<file path="src/rtl/cond_flag_unit_if.sv">
// Controller-side bundle for the condition/flag stage. No handshake: every field is valid every cycle.
interface cond_flag_unit_if;
  logic [3:0] cond;
  logic [3:0] alu_checks;
  logic [1:0] flag_w;
  logic       pc_src;
  logic       reg_write;
  logic       mem_write;
  logic       cond_ex;
  logic       pc_src_g;
  logic       reg_write_g;
  logic       mem_write_g;
  logic [3:0] flags;

  modport master (
    output cond, alu_checks, flag_w, pc_src, reg_write, mem_write,
    input  cond_ex, pc_src_g, reg_write_g, mem_write_g, flags
  );

  modport slave (
    input  cond, alu_checks, flag_w, pc_src, reg_write, mem_write,
    output cond_ex, pc_src_g, reg_write_g, mem_write_g, flags
  );
endinterface

</file>
<file path="src/rtl/cond_flag_unit.sv">
// NZCV flag store and condition evaluator; cond_ex and gated strobes are combinational,
// flag writes land one edge later. Accepts an instruction every cycle; no backpressure.
module cond_flag_unit (
  input  logic              clk,
  input  logic              rst_n,
  cond_flag_unit_if.slave   bus
);

  logic [1:0] nz_q;
  logic [1:0] cv_q;
  logic       n_f, z_f, c_f, v_f;
  logic       pass;
  logic       nz_we, cv_we;

  assign {n_f, z_f} = nz_q;
  assign {c_f, v_f} = cv_q;

  // Decode looks only at stored flags so an instruction never sees its own ALU result.
  always_comb begin
    pass = 1'b1;
    case (bus.cond)
      4'b0000: pass = z_f;
      4'b0001: pass = !z_f;
      4'b0010: pass = c_f;
      4'b0011: pass = !c_f;
      4'b0100: pass = n_f;
      4'b0101: pass = !n_f;
      4'b0110: pass = v_f;
      4'b0111: pass = !v_f;
      4'b1000: pass = c_f & !z_f;
      4'b1001: pass = !c_f | z_f;
      4'b1010: pass = (n_f == v_f);
      4'b1011: pass = (n_f != v_f);
      4'b1100: pass = !z_f & (n_f == v_f);
      4'b1101: pass = z_f | (n_f != v_f);
      default: pass = 1'b1;
    endcase
  end

  assign nz_we = bus.flag_w[1] & pass;
  assign cv_we = bus.flag_w[0] & pass;

  always_ff @(posedge clk) begin
    if (!rst_n) begin
      nz_q <= 2'b00;
      cv_q <= 2'b00;
    end else begin
      if (nz_we) nz_q <= bus.alu_checks[3:2];
      if (cv_we) cv_q <= bus.alu_checks[1:0];
    end
  end

  assign bus.cond_ex     = pass;
  assign bus.pc_src_g    = bus.pc_src & pass;
  assign bus.reg_write_g = bus.reg_write & pass;
  assign bus.mem_write_g = bus.mem_write & pass;
  assign bus.flags       = {nz_q, cv_q};

endmodule

</file>
<file path="src/flat_wrapper.sv">
// flat-port wrapper written by rule: the top's interface ports become plain ports
module cond_flag_unit_flat 
  (clk, rst_n, bus_cond, bus_alu_checks, bus_flag_w, bus_pc_src, bus_reg_write, bus_mem_write, bus_cond_ex, bus_pc_src_g, bus_reg_write_g, bus_mem_write_g, bus_flags);
  cond_flag_unit_if bus_i ();
  input  logic clk;
  input  logic rst_n;
  input wire logic [$bits(bus_i.cond)-1:0] bus_cond;
  input wire logic [$bits(bus_i.alu_checks)-1:0] bus_alu_checks;
  input wire logic [$bits(bus_i.flag_w)-1:0] bus_flag_w;
  input wire logic [$bits(bus_i.pc_src)-1:0] bus_pc_src;
  input wire logic [$bits(bus_i.reg_write)-1:0] bus_reg_write;
  input wire logic [$bits(bus_i.mem_write)-1:0] bus_mem_write;
  output wire logic [$bits(bus_i.cond_ex)-1:0] bus_cond_ex;
  output wire logic [$bits(bus_i.pc_src_g)-1:0] bus_pc_src_g;
  output wire logic [$bits(bus_i.reg_write_g)-1:0] bus_reg_write_g;
  output wire logic [$bits(bus_i.mem_write_g)-1:0] bus_mem_write_g;
  output wire logic [$bits(bus_i.flags)-1:0] bus_flags;
  assign bus_i.cond = bus_cond;
  assign bus_i.alu_checks = bus_alu_checks;
  assign bus_i.flag_w = bus_flag_w;
  assign bus_i.pc_src = bus_pc_src;
  assign bus_i.reg_write = bus_reg_write;
  assign bus_i.mem_write = bus_mem_write;
  assign bus_cond_ex = bus_i.cond_ex;
  assign bus_pc_src_g = bus_i.pc_src_g;
  assign bus_reg_write_g = bus_i.reg_write_g;
  assign bus_mem_write_g = bus_i.mem_write_g;
  assign bus_flags = bus_i.flags;
  cond_flag_unit u_core (.clk(clk), .rst_n(rst_n), .bus(bus_i));
endmodule
</file>
<file path="config.mk">
export PLATFORM = asap7
export DESIGN_NAME = cond_flag_unit_flat
export DESIGN_NICKNAME = d
export VERILOG_FILES = /design/src/rtl/cond_flag_unit_if.sv /design/src/rtl/cond_flag_unit.sv /design/src/flat_wrapper.sv
export SDC_FILE = /design/constraint.sdc
export NUM_CORES = 1
export LEC_CHECK = 0
export ABC_AREA = 1
export CAP_MARGIN = 0
export CORE_MARGIN = 1
export CORE_UTILIZATION = 30
export CORNER = WC
export DETAILED_ROUTE_END_ITERATION = 7
export DONT_BUFFER_PORTS = 1
export PLACE_DENSITY = 0.45
export SLEW_MARGIN = 25
export SYNTH_ARGS = -nofsm -noshare
export SYNTH_HDL_FRONTEND = slang
export SYNTH_SLANG_ARGS = --single-unit
</file>
<file path="constraint.sdc">
# times in ps, capacitances in fF
create_clock -name clk -period 380 [get_ports clk]
set_input_delay 76 -clock clk [delete_from_list [all_inputs] [get_ports clk]]
set_output_delay 76 -clock clk [all_outputs]
set_load 1 [all_outputs]
</file>
==> flow_summary.toml, run 1 <==
[synth]
synth_area_per_cell_sq_um = 0.119
synth-seq-cells = 4
post_synth_inst_count = 63
ys_warn_count = 1
syn_nets = 78
synthesis.area_sq_um = 7.52
yosysSeqAreaShare_pct = 15.5
synth_cell_types = 21

[setup_path]
arrival_ps = 370
critPathLaunchType = "flip-flop"
critPathKind = "flip-flop to primary output"
regToRegStartpoint = "u_core.nz_q[1]$_SDFFE_PN0P_"
r2r_slack_ps = -26
critPathLaunch = "u_core.nz_q[1]$_SDFFE_PN0P_"
crit_fanout = 4
cp-end-kind = "primary output"
cp.required_ps = 304
reg2reg_to = "u_core.nz_q[0]$_SDFFE_PN0P_"
rr_worst_depth = 9

[place]
place_hpwl_um = 118
dp_cells = 106
gp_congestion = 0.475
port_buffers = 0
place_ws_ps = -18.1

[timing]
worstMarginPinSlew_ps = 76.6
fmax_ghz = 2.24
setup_ws_ps = -65.9
finalCritPeriodShare_pct = 117
slew_viol_final = 0
finalCriticalPeriod_ps = 446
hold_viol_final = 0
rsz0062_at_grt = "yes"
maxSlewHeadroom_pct = 76.1
finalClockSkew_ps = 1.74
setup_violations = 8

[run]
cap_violations = 0

[worst_hold_path]
min_from = "rst_n"
hold_path_end = "u_core.nz_q[1]$_SDFFE_PN0P_"
whs_path_depth = 2
min_path_type = "input port to flip-flop"

[layout]
antenna_cells = 0
n_fill_cell = 141
final-instance-count-excl-fill = 111
seqCellArea_sq_um = 1.17
syn_to_final_growth_pct = 25.8
fin_util_pct = 39.2
final_common_cell = "BUFx2"
drive_above_1_share_pct = 52.0
multi_input_area_sq_um = 5.63
final_nets = 92
final_cell_mix = "BUFx2 (12), OAI21x1 (9), NOR2x2 (6), NOR2x1 (6)"

[pwr]
switching_share_pct = 34.2
power.density_mw_per_mm2 = 4730
p_clk_share_pct = 21.7
p_switching_mw = 0.0153
pwr-share-seq_pct = 29.0
p_int_mw = 0.0294
power_frac_comb_pct = 49.2
p_leak_nw = 107
peakVddDrop_uv = 942

[run_status]
status = "finished, violations left"
violations = "negative setup slack"

[global_route]
grt_pass1_wl_um = 221
overflow = 0
grt_pass1_vias = 558
track_usage_pct = 3.66
grt_max_degree = 7

[drt]
m2_length_um = 45
drt_first_iter_violations = 16
m4WireLength_um = 10
routed-wl-m3_um = 56
wl_per_cell_um = 1.15
drt_pre_antenna_iters = 2
drt_wl_total_um = 128
vias = 507
vias_per_cell = 4.57
drc = 0
final_antenna_net_count = 0

[floorplanning]
core_area_sq_um = 24.1
die_w_um = 7.01
io_pins = 23
die_h_um = 7.01
start_util_pct = 31.2
rows = 18
dieArea_sq_um = 49.1

[clock_tree]
cts_tree = "built"
clock_path_buffers = 2
cts_sinks = 4
cts_buffers = 3
clk_latency_ps = 49
clk_pin_slew_ps = 14
h-tree-depth = 1
root_buffer = "BUFx2"
==> worst max-delay path, stage by stage, from the launching register on <==
cell,delay (ps)
DFFHQNx1,101
XNOR2x2,73
NOR2x1,19
OAI21x1,22
NAND3x2,29
OR2x2,42
AND2x4,32
==> worst max path at each step <==
stage                                  end  slack (ps)  cells past startpoint
2_1_floorplan              bus_mem_write_g         -23                      9
3_3_place_gp   u_core.nz_q[1]$_SDFFE_PN0P_         -20                      8
3_5_place_dp   u_core.nz_q[1]$_SDFFE_PN0P_         -18                      8
4_1_cts                    bus_mem_write_g         -70                      6
5_1_grt                    bus_mem_write_g         -81                      6
6_report                   bus_mem_write_g         -66                      6
==> metal layers <==
metal,track usage (%),vias to the layer above,share of wire (%)
M1,-,218,-
M2,7.03,239,35
M3,6.36,30,44
M4,1.68,20,7.8
M5,3.19,0,12
M6,0,0,0
M7,0,-,0
==> Yosys cell counts (all sizes together) <==
cell type,number,area [sq um]
XOR2,1,0.160
OAI21,9,1.05
AND2,10,1.17
NOR2,12,1.40
BUF,2,0.219
INV,9,0.510
OR2,1,0.0875
AOI21,4,0.467
DFFHQN,4,1.17
NAND2,6,0.583
NAND3,1,0.292
XNOR2,1,0.160
AO21,1,0.0875
AND3,2,0.175
==> stage by stage <==
step	TNS (ps)	instance area (sq um)	hold slack (ps)	total power, mW
2_1_floorplan	-70.2	7.52	88.9	0.0319
3_3_place_gp	-144	9.01	79.5	0.0343
3_5_place_dp	-136	9.01	79.8	0.0344
4_1_cts	-482	9.42	24.8	0.0452
5_1_grt	-477	9.46	22.9	0.0469
6_report	-354	9.46	26.1	0.0448
==> cell families after synthesis <==
kind of cell / synth area share (%)
xor gates and xnor gates: 4.26
and+or+nand+nor: 49.2
DFF: 15.5
buffers and inverters: 9.69
AOI/OAI and AO/OA: 21.3
==> power by group through the flow <==
stage | Sequential (mW) | Clock (mW) | Combinational, mW
after CTS | 0.0130 | 0.0100 | 0.0222
final | 0.0130 | 0.00973 | 0.0221
after global placement | 0.0132 | 0 | 0.0211
after detailed placement | 0.0132 | 0 | 0.0211
after floorplan | 0.0131 | 0 | 0.0188
after global routing | 0.0131 | 0.0106 | 0.0232
==> repair_timing <==
item | CTS | global route
gates resized for setup | 3 | 2
setup buffers | 2 | 2
setup endpoints to repair | 8 | 8
gates cloned | 0 | 0
pin swaps | 6 | 3
hold buffers | 0 | 0
==> cell type report <==
type | count | area share (%)
Multi-Input combinational cell | 48 | 59.5
Sequential cell | 4 | 12.3
Tap cell | 36 | 11.1
Timing Repair Buffer | 11 | 9.40
Inverter | 9 | 5.39
Clock buffer | 3 | 2.31
==> registers in the layout (all words and copies together) (netlist names) <==
register,count
u_core.cv_q,2
u_core.nz_q,2
Power figures use the tool's default switching activity.
==> run 2, diff against run 1 <==
--- a/config.mk
+++ b/config.mk
@@ -12,6 +12,7 @@
 export CORNER = WC
 export DETAILED_ROUTE_END_ITERATION = 7
 export DONT_BUFFER_PORTS = 1
+export MAX_ROUTING_LAYER = M5
 export PLACE_DENSITY = 0.45
 export SLEW_MARGIN = 25
 export SYNTH_ARGS = -nofsm -noshare
==> run 2 against run 1 <==
Against the previous run: the run still ends with negative setup slack unresolved; critical path depth stayed put; first-iteration DRC count is 19% lower; power hardly changed; clock-buffer cell count stayed put; global-route usage is 0.94 points higher; clock skew is 0.057 ps lower; worst hold slack better by 0.44 ps; final area stayed put; sequential power hardly changed; combinational power hardly changed; sequential share of layout area stayed put; setup slack better by 1.9 ps; critical path type unchanged; highest routed layer unchanged.
==> flow_summary.toml, run 2 (synthesis gave the netlist of run 1 again) <==
[timing]
hold_viol_final = 0
setup_violations = 8
setup_ws_ps = -64.0
rsz0062_at_grt = "yes"
slew_viol_final = 0
finalCriticalPeriod_ps = 444
worstMarginPinSlew_ps = 77.8
finalCritPeriodShare_pct = 117
maxSlewHeadroom_pct = 75.7
fmax_ghz = 2.25
hold_slack_ps = 26.5
finalClockSkew_ps = 1.68

[pwr]
power_frac_comb_pct = 49.2
p_clk_share_pct = 21.7
power.density_mw_per_mm2 = 4730
peakVddDrop_uv = 1190
p_switching_mw = 0.0152
p_leak_nw = 107
switching_share_pct = 34.0
pwr-share-seq_pct = 29.1
p_int_mw = 0.0294

[clock_tree]
clk_pin_slew_ps = 14
root_buffer = "BUFx2"
clk_latency_ps = 49
clock_path_buffers = 2
cts_sinks = 4
cts_buffers = 3
cts_hold_buf = 0
cts_tree = "built"
h-tree-depth = 1

[floorplanning]
core_area_sq_um = 24.1
die_w_um = 7.01
dieArea_sq_um = 49.1
io_pins = 23
start_util_pct = 31.2
rows = 18
die_h_um = 7.01

[drt]
vias = 503
routed-wl-m3_um = 57
wl_per_cell_um = 1.14
m2_length_um = 46
drc = 0
drt_wl_total_um = 127
drt_first_iter_violations = 13
final_antenna_net_count = 0
m4WireLength_um = 9
vias_per_cell = 4.53
drt_pre_antenna_iters = 2

[place]
place_hpwl_um = 118
port_buffers = 0
gp_congestion = 0.511
dp_cells = 106

[setup_path]
rr_worst_depth = 9
path_delay_family = "simple AND/OR/NAND/NOR gates"
cpPeakStageDelay_ps = 102
regToRegStartpoint = "u_core.nz_q[1]$_SDFFE_PN0P_"
arrival_ps = 368
critPathKind = "flip-flop to primary output"
r2r_slack_ps = -23
cp.required_ps = 304
critPathSlowestCell = "DFFHQNx1"
cp_cell_sequence = "XOR2x2, NOR2x1, OAI21x1, NAND3x2, OR2x2, AND2x4"
critPathLaunchType = "flip-flop"
crit_fanout = 4
path_buf_inv = 0
reg2reg_to = "u_core.nz_q[0]$_SDFFE_PN0P_"
cp-end-kind = "primary output"

[run_status]
violations = "negative setup slack"
status = "finished, violations left"

[worst_hold_path]
whs_path_depth = 2
hold_path_end = "u_core.cv_q[0]$_SDFFE_PN0P_"
min_path_type = "input port to flip-flop"
min_from = "rst_n"

[global_route]
track_usage_pct = 4.60
grt_pass1_wl_um = 221
grt_max_degree = 7
grt_pass1_vias = 539
overflow = 0

[layout]
final-instance-count-excl-fill = 111
final_cell_mix = "BUFx2 (12), OAI21x1 (9), NOR2x2 (6), NOR2x1 (6)"
final_nets = 92
final_common_cell = "BUFx2"
n_fill_cell = 137
antenna_cells = 0
largestRegisters = "u_core.cv_q: 2 flops, u_core.nz_q: 2 flops"
syn_to_final_growth_pct = 25.8
drive_above_1_share_pct = 52.0

[run]
cap_violations = 0
run 2: what timing repair did:
action / 4_1_cts / 5_1_grt
endpoints found under the hold margin: 0 / 0
gates cloned: 0 / 0
endpoints found under the setup margin: 8 / 8
pin swaps: 7 / 4
resized for setup: 3 / 2
setup buffers: 3 / 2
run 2: per-stage QoR:
step / power [mW] / setup TNS [ps] / util (%) / setup slack (ps) / area, sq um
4_1_cts: 0.0452 / -469 / 39.0 / -68.6 / 9.42
3_5_place_dp: 0.0343 / -151 / 37.3 / -20.4 / 9.01
6_report: 0.0447 / -338 / 39.2 / -64.0 / 9.46
3_3_place_gp: 0.0343 / -146 / 37.3 / -20.3 / 9.01
2_1_floorplan: 0.0319 / -70.2 / - / -23.4 / 7.52
5_1_grt: 0.0468 / -483 / 39.2 / -82.1 / 9.46
run 2: worst max-delay path by stage:
stage | from | to | slack [ps] | cells after the start
floorplan | u_core.nz_q[1]$_SDFFE_PN0P_ | bus_mem_write_g | -23 | 9
global placement | u_core.nz_q[1]$_SDFFE_PN0P_ | u_core.nz_q[1]$_SDFFE_PN0P_ | -20 | 8
detailed placement | u_core.nz_q[1]$_SDFFE_PN0P_ | u_core.nz_q[1]$_SDFFE_PN0P_ | -20 | 8
CTS | u_core.nz_q[1]$_SDFFE_PN0P_ | bus_mem_write_g | -69 | 6
global route | u_core.nz_q[1]$_SDFFE_PN0P_ | bus_mem_write_g | -82 | 6
finish | u_core.nz_q[1]$_SDFFE_PN0P_ | bus_mem_write_g | -64 | 6
run 2: layer usage:
layer / track usage, % / share of wire (%)
M2: 6.92 / 36
M6: - / 0
M4: 1.26 / 7.1
M3: 6.55 / 45
M5: 2.76 / 10
M7: - / 0
run 2: cell type report:
class	count	area [sq um]	share of cell area, %
Tap cell	36	1.05	11.1
Sequential cell	4	1.17	12.3
Clock buffer	3	0.219	2.31
Inverter	9	0.510	5.39
Timing Repair Buffer	11	0.889	9.40
Multi-Input combinational cell	48	5.63	59.5
run 2: power groups by stage:
stage	clock network (mW)	registers, mW	logic, mW
after floorplan	0	0.0131	0.0188
after global placement	0	0.0132	0.0211
after detailed placement	0	0.0133	0.0211
after CTS	0.00996	0.0130	0.0222
after global routing	0.0105	0.0131	0.0232
final	0.00973	0.0130	0.0220
